**config.mk**
```make
export PLATFORM = asap7
export DESIGN_NAME = scmi_doorbell_ctrl
export DESIGN_NICKNAME = d
export VERILOG_FILES = /design/src/rtl/scmi_db_pkg.sv /design/src/rtl/scmi_db_channel.sv /design/src/rtl/scmi_doorbell_ctrl.sv
export SDC_FILE = /design/constraint.sdc
export NUM_CORES = 1
export LEC_CHECK = 0
export BUFFER_PORTS_ARGS = -buffer_cell BUFx3_ASAP7_75t_R
export CAP_MARGIN = 20
export CORE_AREA = 1 1 12.6 12.8
export CORNER = WC
export CTS_BUF_LIST = BUFx16f_ASAP7_75t_R
export DETAILED_ROUTE_END_ITERATION = 7
export DIE_AREA = 0 0 13.6 13.8
export PLACE_DENSITY = 0.58
export SYNTH_ARGS = -nofsm -noshare
export SYNTH_HDL_FRONTEND = slang
export SYNTH_SLANG_ARGS = --single-unit
```
**constraint.sdc**
```tcl
# times in ps, capacitances in fF
create_clock -name clk_i -period 340 [get_ports clk_i]
set_clock_uncertainty 5 [all_clocks]
set_input_delay 34 -clock clk_i [delete_from_list [all_inputs] [get_ports clk_i]]
set_output_delay 34 -clock clk_i [all_outputs]
set_load 0.5 [all_outputs]
```
**src/rtl/scmi_db_pkg.sv**
```systemverilog
// Shared types and constants for the SCMI doorbell controller: channel state
// encoding, register offsets and per-channel strobe/status payloads.
package scmi_db_pkg;

  localparam int unsigned MAX_CHANNELS = 32;
  localparam int unsigned REG_DATA_W   = 32;

  // Byte offsets of the register map
  localparam int unsigned OFS_STATUS  = 32'h00;
  localparam int unsigned OFS_RING    = 32'h04;
  localparam int unsigned OFS_CLAIM   = 32'h08;
  localparam int unsigned OFS_DONE    = 32'h0C;
  localparam int unsigned OFS_FLAGS   = 32'h10;
  localparam int unsigned OFS_CMPL    = 32'h14;
  localparam int unsigned OFS_OVERRUN = 32'h18;

  typedef enum logic [1:0] {
    CH_IDLE    = 2'd0,
    CH_PENDING = 2'd1,
    CH_CLAIMED = 2'd2,
    CH_DONE    = 2'd3
  } ch_state_e;

  // Decoded register-bus strobes delivered to one channel
  typedef struct packed {
    logic ring;
    logic claim;
    logic done;
    logic flag_we;
    logic flag_wd;
    logic ovr_clr;
    logic cmpl_clr;
  } ch_ctrl_t;

  // Per-channel state reported back for readback and interrupts
  typedef struct packed {
    logic busy;
    logic irq;
    logic overrun;
    logic cmpl;
    logic flag;
  } ch_stat_t;

endpackage

```
**src/rtl/scmi_db_channel.sv**
```systemverilog
// One SCMI doorbell channel: FSM, doorbell edge detect, overrun and completion.
// Completion tracking is built only with SCMI_DB_COMPLETION_IRQ_EN defined.
module scmi_db_channel
  import scmi_db_pkg::*;
(
  input  logic     clk_i,
  input  logic     rst_ni,
  input  ch_ctrl_t ctrl,
  input  logic     db,
  output ch_stat_t stat
);

  ch_state_e state_q, state_d;
  logic      irq_q;
  logic      db_q;
  logic      arm_q;
  logic      ovr_q;
  logic      ovr_set;
  logic      done_entry;
  logic      db_rise;
  logic      ring;
  logic      flag_q;
  logic      cmpl_q;

  // arm_q masks the first cycle after reset so a line already high is not an edge
  assign db_rise = db & ~db_q & arm_q;
  assign ring    = ctrl.ring | db_rise;

  // Next-state and event decode
  always_comb begin
    state_d    = state_q;
    ovr_set    = 1'b0;
    done_entry = 1'b0;
    case (state_q)
      CH_IDLE: begin
        if (ring) state_d = CH_PENDING;
      end
      CH_PENDING: begin
        ovr_set = ring;
        if (ctrl.claim) state_d = CH_CLAIMED;
      end
      CH_CLAIMED: begin
        ovr_set = ring;
        // a CLAIM in the same cycle wins, and CLAIM is a no-op here
        if (ctrl.done && !ctrl.claim) begin
          state_d    = CH_DONE;
          done_entry = 1'b1;
        end
      end
      CH_DONE: begin
        ovr_set = ring;
        state_d = CH_IDLE;
      end
      default: state_d = CH_IDLE;
    endcase
  end

  always_ff @(posedge clk_i or negedge rst_ni) begin
    if (!rst_ni) begin
      state_q <= CH_IDLE;
      irq_q   <= 1'b0;
      db_q    <= 1'b0;
      arm_q   <= 1'b0;
      ovr_q   <= 1'b0;
    end else begin
      state_q <= state_d;
      irq_q   <= (state_d == CH_PENDING);
      db_q    <= db;
      arm_q   <= 1'b1;
      ovr_q   <= (ovr_q & ~ctrl.ovr_clr) | ovr_set;
    end
  end

`ifdef SCMI_DB_COMPLETION_IRQ_EN
  // Completion flag: set on CLAIMED->DONE when enabled; set beats clear
  always_ff @(posedge clk_i or negedge rst_ni) begin
    if (!rst_ni) begin
      flag_q <= 1'b0;
      cmpl_q <= 1'b0;
    end else begin
      if (ctrl.flag_we) flag_q <= ctrl.flag_wd;
      cmpl_q <= (cmpl_q & ~ctrl.cmpl_clr) | (done_entry & flag_q);
    end
  end
`else
  logic unused_cmpl;
  assign unused_cmpl = ^{ctrl.flag_we, ctrl.flag_wd, ctrl.cmpl_clr, done_entry};
  assign flag_q      = 1'b0;
  assign cmpl_q      = 1'b0;
`endif

  assign stat.busy    = (state_q != CH_IDLE);
  assign stat.irq     = irq_q;
  assign stat.overrun = ovr_q;
  assign stat.cmpl    = cmpl_q;
  assign stat.flag    = flag_q;

endmodule

```
**src/rtl/scmi_doorbell_ctrl.sv**
```systemverilog
// SCMI doorbell controller top: register decode/readback over NUM_CHANNELS
// channels. Optional completion IRQ selected by SCMI_DB_COMPLETION_IRQ_EN.
module scmi_doorbell_ctrl
  import scmi_db_pkg::*;
#(
  parameter int unsigned NUM_CHANNELS = 8,
  parameter int unsigned ADDR_WIDTH   = 8
) (
  input  logic                    clk_i,
  input  logic                    rst_ni,
  input  logic                    reg_valid_i,
  input  logic                    reg_we_i,
  input  logic [ADDR_WIDTH-1:0]   reg_addr_i,
  input  logic [REG_DATA_W-1:0]   reg_wdata_i,
  output logic [REG_DATA_W-1:0]   reg_rdata_o,
  output logic                    reg_rvalid_o,
  input  logic [NUM_CHANNELS-1:0] db_i,
  output logic [NUM_CHANNELS-1:0] irq_o,
  output logic [NUM_CHANNELS-1:0] cmpl_irq_o
);

  logic                    wr;
  logic                    rd;
  logic                    wr_ring;
  logic                    wr_claim;
  logic                    wr_done;
  logic                    wr_flags;
  logic                    wr_cmpl;
  logic                    wr_ovr;
  logic [NUM_CHANNELS-1:0] wbits;
  logic [NUM_CHANNELS-1:0] busy_vec;
  logic [NUM_CHANNELS-1:0] ovr_vec;
  logic [NUM_CHANNELS-1:0] cmpl_vec;
  logic [NUM_CHANNELS-1:0] flag_vec;
  logic [NUM_CHANNELS-1:0] irq_vec;
  logic [REG_DATA_W-1:0]   rdata_c;
  logic [REG_DATA_W-1:0]   rdata_q;
  logic                    rvalid_q;
  logic                    unused_wdata;

  assign wr    = reg_valid_i & reg_we_i;
  assign rd    = reg_valid_i & ~reg_we_i;
  assign wbits = reg_wdata_i[NUM_CHANNELS-1:0];

  assign unused_wdata = ^reg_wdata_i;

  // Write strobe decode; unmapped offsets fall through untouched
  assign wr_ring  = wr & (reg_addr_i == ADDR_WIDTH'(OFS_RING));
  assign wr_claim = wr & (reg_addr_i == ADDR_WIDTH'(OFS_CLAIM));
  assign wr_done  = wr & (reg_addr_i == ADDR_WIDTH'(OFS_DONE));
  assign wr_flags = wr & (reg_addr_i == ADDR_WIDTH'(OFS_FLAGS));
  assign wr_cmpl  = wr & (reg_addr_i == ADDR_WIDTH'(OFS_CMPL));
  assign wr_ovr   = wr & (reg_addr_i == ADDR_WIDTH'(OFS_OVERRUN));

  for (genvar i = 0; i < int'(NUM_CHANNELS); i++) begin : g_ch
    ch_ctrl_t ctrl;
    ch_stat_t stat;

    assign ctrl = '{
      ring:     wr_ring  & wbits[i],
      claim:    wr_claim & wbits[i],
      done:     wr_done  & wbits[i],
      flag_we:  wr_flags,
      flag_wd:  wbits[i],
      ovr_clr:  wr_ovr   & wbits[i],
      cmpl_clr: wr_cmpl  & wbits[i]
    };

    scmi_db_channel u_ch (
      .clk_i  (clk_i),
      .rst_ni (rst_ni),
      .ctrl   (ctrl),
      .db     (db_i[i]),
      .stat   (stat)
    );

    assign busy_vec[i] = stat.busy;
    assign ovr_vec[i]  = stat.overrun;
    assign cmpl_vec[i] = stat.cmpl;
    assign flag_vec[i] = stat.flag;
    assign irq_vec[i]  = stat.irq;
  end

  // Readback mux; channel bits above NUM_CHANNELS zero-extend
  always_comb begin
    rdata_c = '0;
    case (reg_addr_i)
      ADDR_WIDTH'(OFS_STATUS):  rdata_c = REG_DATA_W'(busy_vec);
      ADDR_WIDTH'(OFS_FLAGS):   rdata_c = REG_DATA_W'(flag_vec);
      ADDR_WIDTH'(OFS_CMPL):    rdata_c = REG_DATA_W'(cmpl_vec);
      ADDR_WIDTH'(OFS_OVERRUN): rdata_c = REG_DATA_W'(ovr_vec);
      default:                  rdata_c = '0;
    endcase
  end

  always_ff @(posedge clk_i or negedge rst_ni) begin
    if (!rst_ni) begin
      rvalid_q <= 1'b0;
      rdata_q  <= '0;
    end else begin
      rvalid_q <= rd;
      if (rd) rdata_q <= rdata_c;
    end
  end

  assign reg_rdata_o  = rdata_q;
  assign reg_rvalid_o = rvalid_q;
  assign irq_o        = irq_vec;
  assign cmpl_irq_o   = cmpl_vec;

endmodule

```
# Yosys cells after proc, flatten, opt, wreduce, memory -nomap -nowiden
# Cells that the tools add are included.
[classes]
eq_ne = 36
muxes = 41
bitwise_logic = 95
n_reduce_logical = 41
[op_table]
columns = ["operator", "n"]
rows = [
  ["one-hot mux 2 bit (4 select lines)", 8],
  ["bitwise AND 1 bit", 62],
  ["two-way mux 2 bit", 24],
  ["equality test 2 x 1 -> 1 bit (second input constant)", 16],
  ["equality test 2 bit (second input constant)", 16],
  ["OR reduction 3 bit", 8],
  ["inverter 1 bit", 17],
  ["equality test 8 x 4 -> 1 bit (second input constant)", 2],
  ["logical NOT 2 bit", 8],
  ["OR 1 bit", 16],
  ["one-hot mux 8 bit (2 select lines)", 1],
  ["nonzero test 2 bit", 8],
  ["equality test 8 x 3 -> 1 bit (second input constant)", 1],
  ["equality test 8 x 5 -> 1 bit (second input constant)", 1],
  ["logical AND 1 bit", 8],
  ["logical NOT 1 bit", 8],
  ["logical NOT 8 bit", 1],
  ["two-way mux 1 bit", 8],
]
[word_totals]
register_bits = 74
input_bits = 52
output_inout_bits = 49
wordCells = 248

# Logic depth before layout (Yosys ltp)
# Gate-level depths: netlist (run 1).
[depth]
depth_word = 8
ltp_mapped = 7
depth_no_buf = 4

# Modules after synthesis
# A second synthesis (run 1) with hierarchy kept.
[hier_totals]
hier_cells = 390
hier_area_um2 = 51.642
[by_module_without_submodules]
columns = ["module", "n_inst", "cells_each", "area_each_um2"]
rows = [
  ["scmi_db_channel", 8, 30, 4.141],
  ["scmi_doorbell_ctrl", 1, 150, 18.517],
]

# Worst setup path before layout (run 1)
# No wires, ideal clock.
[synth_path]
path_kind = "input to register"
startpoint = "in reg_addr_i[7]"
endpoint = "reg g_ch[4].u_ch.irq_q"
setup_time_ps = 10.6
t_arrival_ps = 306.6
required_time_ps = 324.4
path_slack_ps = 17.8
cell_stages = 6
n_path_buf = 2
path_cell_list = "OR3x1 > OR3x2 > BUFx6f > OR3x1 > OA211x2 > BUFx6f"
[synth_between]
elab_chain_cells = 8
elab_cells_between_ends = 17
[synth_lines]
columns = ["element", "line_no", "rtl"]
rows = [
  ["start: declaration", "scmi_doorbell_ctrl.sv:13", "input logic [ADDR_WIDTH-1:0] reg_addr_i,"],
  ["equality test 8 x 4 -> 1 bit", "scmi_doorbell_ctrl.sv:49", "assign wr_claim = wr & (reg_addr_i == ADDR_WIDTH'(OFS_CLAIM));"],
  ["bitwise AND 1 bit", "scmi_doorbell_ctrl.sv:49", ""],
  ["bitwise AND 1 bit", "scmi_doorbell_ctrl.sv:61", "claim: wr_claim & wbits[i],"],
  ["logical NOT 1 bit", "scmi_db_channel.sv:45", "if (ctrl.done && !ctrl.claim) begin"],
  ["logical AND 1 bit", "scmi_db_channel.sv:45", ""],
  ["two-way mux 2 bit", "scmi_db_channel.sv:45", ""],
  ["one-hot mux 2 bit (4 select lines) (*)", "scmi_db_channel.sv:34", "case (state_q)"],
  ["equality test 2 x 1 -> 1 bit (*)", "scmi_db_channel.sv:67", "irq_q <= (state_d == CH_PENDING);"],
  ["end signal: assignment", "scmi_db_channel.sv:67", ""],
  ["end: declaration", "scmi_db_channel.sv:14", "logic irq_q;"],
]
# Every way passes the cells marked *; elsewhere a longest branch is shown, timed or not.
# A chain may end at the register's enable or synchronous reset.

# Worst setup path after layout (run 1)
[layout_path]
startpoint = "reg g_ch[3].u_ch.state_q[1]"
endpoint = "reg g_ch[3].u_ch.state_q[0]"
[layout_between]
elab_chain_cells = 2
elab_cells_between_ends = 5
[layout_lines]
columns = ["element", "line_no", "rtl"]
rows = [
  ["start: declaration", "scmi_db_channel.sv:13", "ch_state_e state_q, state_d;"],
  ["start signal: assignment", "scmi_db_channel.sv:66", "state_q <= state_d;"],
  ["equality test 2 bit (tied with other cells)", "scmi_db_channel.sv:34", ""],
  ["one-hot mux 2 bit (4 select lines) (*)", "scmi_db_channel.sv:34", ""],
  ["named net g_ch[3].u_ch.state_d[0]", "scmi_db_channel.sv:13", ""],
]
# Mark *: on every way through the listed nets, which the timed path passes. The rest lies on a longest branch.

==> qor.json, run 1 <==
{
  "timing.critical_path.to_type": {"value": "register"},
  "synth_top_area_frac": {"value": 0.435},
  "syn_inst": {"value": 328},
  "final-max-slew-violation-count": {"value": 0},
  "async_reset_ff_frac": {"value": 1.00},
  "drv.max_cap_violation_count": {"value": 0},
  "post_cts.resized_instances": {"value": 0},
  "pin_slew_with_the_least_headroom_to_its_limit": {"value": 233, "unit": "ps"},
  "rsz0062_at_grt": {"value": "no"},
  "grt_start_max_net_pins": {"value": 51},
  "swShare": {"value": 0.281},
  "h-tree-depth": {"value": 2},
  "final_std_cell_area_no_fill": {"value": 53.5, "unit": "µm²"},
  "fmax": {"value": 3250, "unit": "MHz"},
  "clkSinkCount": {"value": 50},
  "share_seq_of_total_power": {"value": 0.390},
  "post_synth_instance_area": {"value": 43.6, "unit": "µm²"},
  "min_path_type": {"value": "input pin to register"},
  "design.portCount": {"value": 101},
  "synth_seq_area_share": {"value": 0.435},
  "ant_nets": {"value": 0},
  "clk_transition_reported_paths": {"value": 17, "unit": "ps"},
  "yosys_warnings": {"value": 1},
  "setup.reg_to_reg.worst_slack": {"value": 33, "unit": "ps"},
  "report.final.hold_viol_count": {"value": 0},
  "numPlacedInstances": {"value": 504},
  "rr_startpoint": {"value": "g_ch[3].u_ch.state_q[1]$_DFF_PN0_"},
  "cp_data_required_time": {"value": 358, "unit": "ps"},
  "clock-root-buffer": {"value": "BUFx16f_ASAP7_75t_R"},
  "min_to": {"value": "g_ch[2].u_ch.db_q$_DFF_PN0_"},
  "detail_route.drc_violations": {"value": 0},
  "via_count": {"value": 3220},
  "timing.slew.headroom": {"value": 0.271},
  "status": {"value": "complete, no violations"},
  "avgViaCountPerCell": {"value": 6.16},
  "drt_first_pass_iters": {"value": 4},
  "post_dp_hpwl": {"value": 688, "unit": "µm"},
  "finish.cell_count_without_fillers": {"value": 523},
  "tritoncts": {"value": "done"},
  "critical_path.reg2reg.endpoint": {"value": "g_ch[3].u_ch.state_q[0]$_DFF_PN0_"},
  "insertedDiodeCount": {"value": 0},
  "path_max_fanout": {"value": 5},
  "floorplan.core_area": {"value": 134, "unit": "µm²"},
  "critical_hold_path_startpoint": {"value": "db_i[2]"},
  "yosys-top-cells-area": {"value": "DFFASRHQNx1_ASAP7_75t_R, BUFx2_ASAP7_75t_R, INVx1_ASAP7_75t_R, AO221x1_ASAP7_75t_R, AND2x2_ASAP7_75t_R"},
  "cp.arrival": {"value": 326, "unit": "ps"},
  "die_width": {"value": 13.6, "unit": "µm"},
  "postLayoutCoreUtil": {"value": 0.398},
  "die-area": {"value": 188, "unit": "µm²"},
  "cp_startpoint_kind": {"value": "register"},
  "power_frac_comb": {"value": 0.236},
  "initial_utilization": {"value": 0.325},
  "leading_cell_type_in_the_layout_fill_and_taps_excluded": {"value": "INVx1_ASAP7_75t_R"},
  "cts_max_path_buffers": {"value": 2},
  "drive_above_1_share": {"value": 0.297},
  "period_needed": {"value": 307, "unit": "ps"},
  "fp.dieH": {"value": 13.8, "unit": "µm"},
  "yosys_register_bits": {"value": 50},
  "power.share.clock": {"value": 0.373},
  "filler_cell_count_in_the_final_layout": {"value": 709},
  "placed_cell_area": {"value": 50.9, "unit": "µm²"},
  "wirelength": {"value": 938, "unit": "µm"},
  "r2r_cells": {"value": 3},
  "postSynthAreaPerCell": {"value": 0.133, "unit": "µm²"},
  "path_class": {"value": "register to register"},
  "number_of_drc_violations_after_detailed_routing_iteration_0": {"value": 73},
  "finalPower": {"value": 352, "unit": "µW"},
  "clock_latency": {"value": 57, "unit": "ps"},
  "synth_cell_types": {"value": 32},
  "synth_ff_type": {"value": "DFFASRHQNx1_ASAP7_75t_R"},
  "wire_per_inst": {"value": 1.79, "unit": "µm"},
  "numPortBuffers": {"value": 44},
  "cts-buffers-inserted": {"value": 5},
  "finalSetupViolCount": {"value": 0},
  "post_cts.repair.setup_buffers": {"value": 0},
  "power_leakage": {"value": 536, "unit": "nW"},
  "gp_congestion": {"value": 0.548},
  "grt_pass1_wl": {"value": 1.47, "unit": "mm"},
  "track_usage": {"value": 0.0618},
  "irDropWorstVdd": {"value": 2.33, "unit": "mV"},
  "grt_pass1_vias": {"value": 3000},
  "hold-path-cell-count": {"value": 2},
  "total_switching_power": {"value": 99.0, "unit": "µW"},
  "final_cell_mix": {"value": "INVx1_ASAP7_75t_R, TIEHIx1_ASAP7_75t_R, DFFASRHQNx1_ASAP7_75t_R"},
  "power_density": {"value": 6580, "unit": "mW/mm²"},
  "part_of_the_cycle_the_worst_path_needs": {"value": 0.904},
  "grt_remaining_overflow": {"value": 0},
  "cell_taking_the_most_area_after_synthesis": {"value": "DFFASRHQNx1_ASAP7_75t_R"},
  "post_layout_nets": {"value": 488},
  "placementRows": {"value": 43},
  "areaGrowthSynthToFinish": {"value": 22.6, "unit": "%"},
  "power.internal": {"value": 252, "unit": "µW"}
}
==> power groups by stage <==
stage / clock network [mW] / registers [mW] / logic, mW
after detailed placement: 0 / 0.139 / 0.0815
after floorplan: 0 / 0.137 / 0.0726
after CTS: 0.133 / 0.137 / 0.0834
after global routing: 0.136 / 0.138 / 0.0885
after global placement: 0 / 0.139 / 0.0809
final: 0.131 / 0.137 / 0.0832
==> per-stage QoR <==
stage / setup TNS (ps) / hold WS [ps] / setup WS [ps]
6_report: 0 / 1.35 / 32.7
3_5_place_dp: -29.5 / 35.7 / -11.1
5_1_grt: 0 / 0.526 / 26.8
2_1_floorplan: 0 / 0.752 / 17.8
4_1_cts: 0 / 0.157 / 35.9
3_3_place_gp: -30.2 / 35.5 / -10.5
==> layout make-up <==
class	instances	area [µm²]	area share
Sequential cell	50	19.0	0.355
Multi-Input combinational cell	161	17.4	0.326
Timing Repair Buffer	78	6.68	0.125
Tie cell	83	3.63	0.0679
Tap cell	86	2.51	0.0469
Inverter	57	2.49	0.0466
Clock buffer	5	1.60	0.0300
Clock inverter	3	0.160	0.00300
==> cell usage after synthesis, types with 3 or more instances <==
cell                     count
OR3x1_ASAP7_75t_R           14
NAND2x1_ASAP7_75t_R         14
BUFx2_ASAP7_75t_R           49
OR4x2_ASAP7_75t_R            3
NOR2x1_ASAP7_75t_R           9
AND4x1_ASAP7_75t_R           8
XOR2x2_ASAP7_75t_R           4
OA211x2_ASAP7_75t_R          9
AND3x1_ASAP7_75t_R          18
AND2x2_ASAP7_75t_R          19
INVx1_ASAP7_75t_R           57
AO21x1_ASAP7_75t_R          10
BUFx6f_ASAP7_75t_R           4
DFFASRHQNx1_ASAP7_75t_R     50
AO22x1_ASAP7_75t_R           6
AO221x1_ASAP7_75t_R         12
NOR3x1_ASAP7_75t_R           4
AND5x1_ASAP7_75t_R          12
AO33x2_ASAP7_75t_R           4
BUFx3_ASAP7_75t_R            4
==> cell families (layout without fill, tap and decap cells) <==
logic type / count (synthesis) / in the layout / share of synthesized area
compound gates: 50 / 50 / 0.145
xor+xnor: 4 / 4 / 0.0147
buf+inv: 115 / 143 / 0.163
flops: 50 / 50 / 0.435
other cells: 2 / 83 / 0.00201
simple gates: 107 / 107 / 0.240
==> repair_timing <==
item                       CTS  global route
hold endpoints to repair     8             0
hold buffers                11             0
setup endpoints to repair    0             0
==> flip-flops by register name, indices dropped and copies added (netlist names) <==
signal and count:
g_ch.u_ch.arm_q 1, g_ch.u_ch.db_q 8, g_ch.u_ch.irq_q 8, g_ch.u_ch.ovr_q 8, g_ch.u_ch.state_q 16, reg_rdata_o 8
reg_rvalid_o 1
==> routing by layer <==
layer | global-route usage | routed length [µm] | vias to the layer above
M1 | - | - | 1211
M5 | 0.0252 | 50 | 0
M4 | 0.0226 | 95 | 51
M6 | 0 | 0 | 0
M7 | 0 | 0 | -
M2 | 0.137 | 347 | 1750
M3 | 0.120 | 444 | 208
==> worst max path at each step <==
stage	end	start
after floorplan	g_ch[4].u_ch.irq_q$_DFF_PN0_	reg_addr_i[7]
after global placement	g_ch[3].u_ch.irq_q$_DFF_PN0_	reg_addr_i[7]
after detailed placement	g_ch[7].u_ch.irq_q$_DFF_PN0_	reg_addr_i[7]
after CTS	g_ch[3].u_ch.state_q[0]$_DFF_PN0_	g_ch[3].u_ch.state_q[1]$_DFF_PN0_
after global routing	g_ch[3].u_ch.state_q[0]$_DFF_PN0_	g_ch[3].u_ch.state_q[1]$_DFF_PN0_
final	g_ch[3].u_ch.state_q[0]$_DFF_PN0_	g_ch[3].u_ch.state_q[1]$_DFF_PN0_
==> worst max-delay path, cell delays in order (launching register included) <==
cell                     delay (ps)
DFFASRHQNx1_ASAP7_75t_R         113
XOR2x2_ASAP7_75t_R               64
AND5x1_ASAP7_75t_R               60
AO221x1_ASAP7_75t_R              32
(Power assumes the default switching activity.)
==> run 2: changes to the inputs <==
Settings changed: CORE_AREA 1 1 12.6 12.8 to 1 1 13.7 13.9, DIE_AREA 0 0 13.6 13.8 to 0 0 14.7 14.9, PLACE_DENSITY 0.58 to 0.56, SYNTH_HIERARCHICAL set to 1, SYNTH_MINIMUM_KEEP_SIZE set to 0.
==> run 2 against run 1 <==
  * Routed wire length is 1.3% lower
  * Final cell count is 11% higher
  * Global-route usage is 0.82 points lower
  * Area after synthesis is 16% higher
  * Die area is 17% higher
  * Worst setup slack worse by 7.6 ps
  * Utilization is 1.6 points lower
  * Maximum frequency is 2.4% lower
  * Synthesized cell count is 16% higher
  * First-iteration DRC count is 15% lower
  * Total power is 35% higher
  * Critical path depth is 5 higher
==> qor.json, run 2 <==
{
  "status": {"value": "complete, no violations"},
  "placementRows": {"value": 47},
  "irDropWorstVdd": {"value": 2.58, "unit": "mV"},
  "power_leakage": {"value": 672, "unit": "nW"},
  "power_frac_comb": {"value": 0.202},
  "report.final.hold_viol_count": {"value": 0},
  "drive_above_1_share": {"value": 0.413},
  "path_class": {"value": "input pin to register"},
  "timing.slew.headroom": {"value": 0.483},
  "multiInputGateArea": {"value": 19.9, "unit": "µm²"},
  "part_of_the_cycle_the_worst_path_needs": {"value": 0.926},
  "design.portCount": {"value": 101},
  "grt_start_max_net_pins": {"value": 38},
  "post_cts.resized_instances": {"value": 0},
  "grt_remaining_overflow": {"value": 0},
  "critical_hold_path_startpoint": {"value": "db_i[0]"},
  "period_needed": {"value": 315, "unit": "ps"},
  "pre_cts_slack": {"value": -42.0, "unit": "ps"},
  "power.internal": {"value": 348, "unit": "µW"},
  "wl_m2": {"value": 339, "unit": "µm"},
  "postSynthAreaPerCell": {"value": 0.134, "unit": "µm²"},
  "m3_wirelength": {"value": 465, "unit": "µm"},
  "largest_reg_flops": {"value": 16},
  "numPortBuffers": {"value": 44},
  "ant_nets": {"value": 0},
  "finalSetupViolCount": {"value": 0},
  "die_width": {"value": 14.7, "unit": "µm"},
  "cp_startpoint_kind": {"value": "input pin"},
  "total_switching_power": {"value": 125, "unit": "µW"},
  "cts_max_path_buffers": {"value": 2},
  "path_max_fanout": {"value": 8},
  "clkSinkCount": {"value": 57},
  "initial_utilization": {"value": 0.316},
  "syn_inst": {"value": 380},
  "final_cell_mix": {"value": "TIEHIx1_ASAP7_75t_R, DFFASRHQNx1_ASAP7_75t_R, INVx1_ASAP7_75t_R"},
  "gp_congestion": {"value": 0.529},
  "swShare": {"value": 0.264},
  "fmax": {"value": 3180, "unit": "MHz"},
  "clk_transition_reported_paths": {"value": 14, "unit": "ps"},
  "track_usage": {"value": 0.0536},
  "sequential_cell_area": {"value": 21.6, "unit": "µm²"},
  "tritoncts": {"value": "done"},
  "cp_data_required_time": {"value": 387, "unit": "ps"},
  "leading_cell_type_in_the_layout_fill_and_taps_excluded": {"value": "TIEHIx1_ASAP7_75t_R"},
  "pin_slew_with_the_least_headroom_to_its_limit": {"value": 165, "unit": "ps"},
  "power.share.clock": {"value": 0.454},
  "routed-wl-m4": {"value": 74, "unit": "µm"},
  "final-max-slew-violation-count": {"value": 0},
  "floorplan.core_area": {"value": 160, "unit": "µm²"},
  "share_seq_of_total_power": {"value": 0.344},
  "top_register": {"value": "g_ch.u_ch/state_q"},
  "post_layout_nets": {"value": 536},
  "wire_per_inst": {"value": 1.59, "unit": "µm"},
  "drt_first_pass_iters": {"value": 4},
  "filler_cell_count_in_the_final_layout": {"value": 812},
  "insertedDiodeCount": {"value": 0},
  "grt_pass1_wl": {"value": 1.47, "unit": "mm"},
  "areaGrowthSynthToFinish": {"value": 20.8, "unit": "%"},
  "clock_latency": {"value": 66, "unit": "ps"},
  "cts-buffers-inserted": {"value": 9},
  "yosys_warnings": {"value": 40},
  "grt_pass1_vias": {"value": 3028},
  "clock-root-buffer": {"value": "BUFx16f_ASAP7_75t_R"},
  "post_synth_instance_area": {"value": 50.7, "unit": "µm²"},
  "via_count": {"value": 3173},
  "die-area": {"value": 219, "unit": "µm²"},
  "min_path_type": {"value": "input pin to register"},
  "timing.critical_path.to_type": {"value": "register"},
  "power_density": {"value": 7740, "unit": "mW/mm²"},
  "postLayoutSetupSlackWorst": {"value": 25.1, "unit": "ps"},
  "cp-startpoint": {"value": "reg_addr_i[6]"},
  "post_dp_hpwl": {"value": 702, "unit": "µm"},
  "drv.max_cap_violation_count": {"value": 0},
  "rr_startpoint": {"value": "g_ch[2].u_ch/state_q[1]$_DFF_PN0_"},
  "finalPower": {"value": 474, "unit": "µW"},
  "fp.dieH": {"value": 14.9, "unit": "µm"},
  "wirelength": {"value": 926, "unit": "µm"},
  "rsz0062_at_grt": {"value": "no"},
  "number_of_drc_violations_after_detailed_routing_iteration_0": {"value": 62},
  "maxUsedRoutingLayer": {"value": "M5"},
  "avgViaCountPerCell": {"value": 5.44},
  "cp.arrival": {"value": 362, "unit": "ps"},
  "h-tree-depth": {"value": 3},
  "detail_route.drc_violations": {"value": 0}
}
## run 2: per-layer routing
metal / up-vias / track usage
M7: - / 0
M6: 0 / 0
M5: 0 / 0.0218
M4: 54 / 0.0243
M3: 150 / 0.109
M2: 1714 / 0.107
M1: 1255 / -
## run 2: stage by stage
stage	cell area [µm²]	utilization	cells	hold slack, ps	setup TNS [ps]
2_1_floorplan	54.7	-	467	0.752	-24.0
3_3_place_gp	56.6	0.353	548	35.1	-936
3_5_place_dp	56.6	0.353	548	35.2	-991
4_1_cts	61.3	0.382	583	16.9	0
5_1_grt	61.3	0.382	583	16.9	0
6_report	61.3	0.382	583	16.3	0
## run 2: cell type report
class,instances,share of cell area
tap,94,0.0447
tie,105,0.0749
clock buffer,9,0.0471
timing repair buffer,75,0.101
sequential,57,0.353
multi-input combinational,174,0.324
clock inverter,7,0.00619
inverter,62,0.0493
## run 2: final timing paths
check / cells after the start / endpoint / slack, ps
max in group asynchronous: 4 / g_ch[5].u_ch/irq_q$_DFF_PN0_ / 200
max: 8 / g_ch[2].u_ch/irq_q$_DFF_PN0_ / 25
min reg2reg: 2 / g_ch[2].u_ch/ovr_q$_DFF_PN0_ / 102
min in group asynchronous: 3 / g_ch[3].u_ch/state_q[0]$_DFF_PN0_ / 18
max reg2reg: 3 / reg_rdata_o[2]$_DFFE_PN0P_ / 67
min: 3 / g_ch[0].u_ch/db_q$_DFF_PN0_ / 16
## run 2: power by group through the flow
stage | clock (mW) | sequential (mW) | combinational [mW]
finish | 0.215 | 0.163 | 0.0956
global route | 0.223 | 0.165 | 0.102
CTS | 0.218 | 0.163 | 0.0958
detailed placement | 0 | 0.165 | 0.0925
global placement | 0 | 0.165 | 0.0918
floorplan | 0 | 0.164 | 0.0836
## run 2: what timing repair did
action | 4_1_cts | 5_1_grt
hold endpoints to repair | 28 | 0
setup buffers | 0 | 0
hold buffers | 19 | 0
## run 2: critical path, cell delays in order
cell                delay (ps)
BUFx3_ASAP7_75t_R           23
OR3x1_ASAP7_75t_R           60
NOR2x1_ASAP7_75t_R          31
AND4x2_ASAP7_75t_R          95
AND2x4_ASAP7_75t_R          43
INVx2_ASAP7_75t_R           10
OA21x2_ASAP7_75t_R          35
OA21x2_ASAP7_75t_R          28
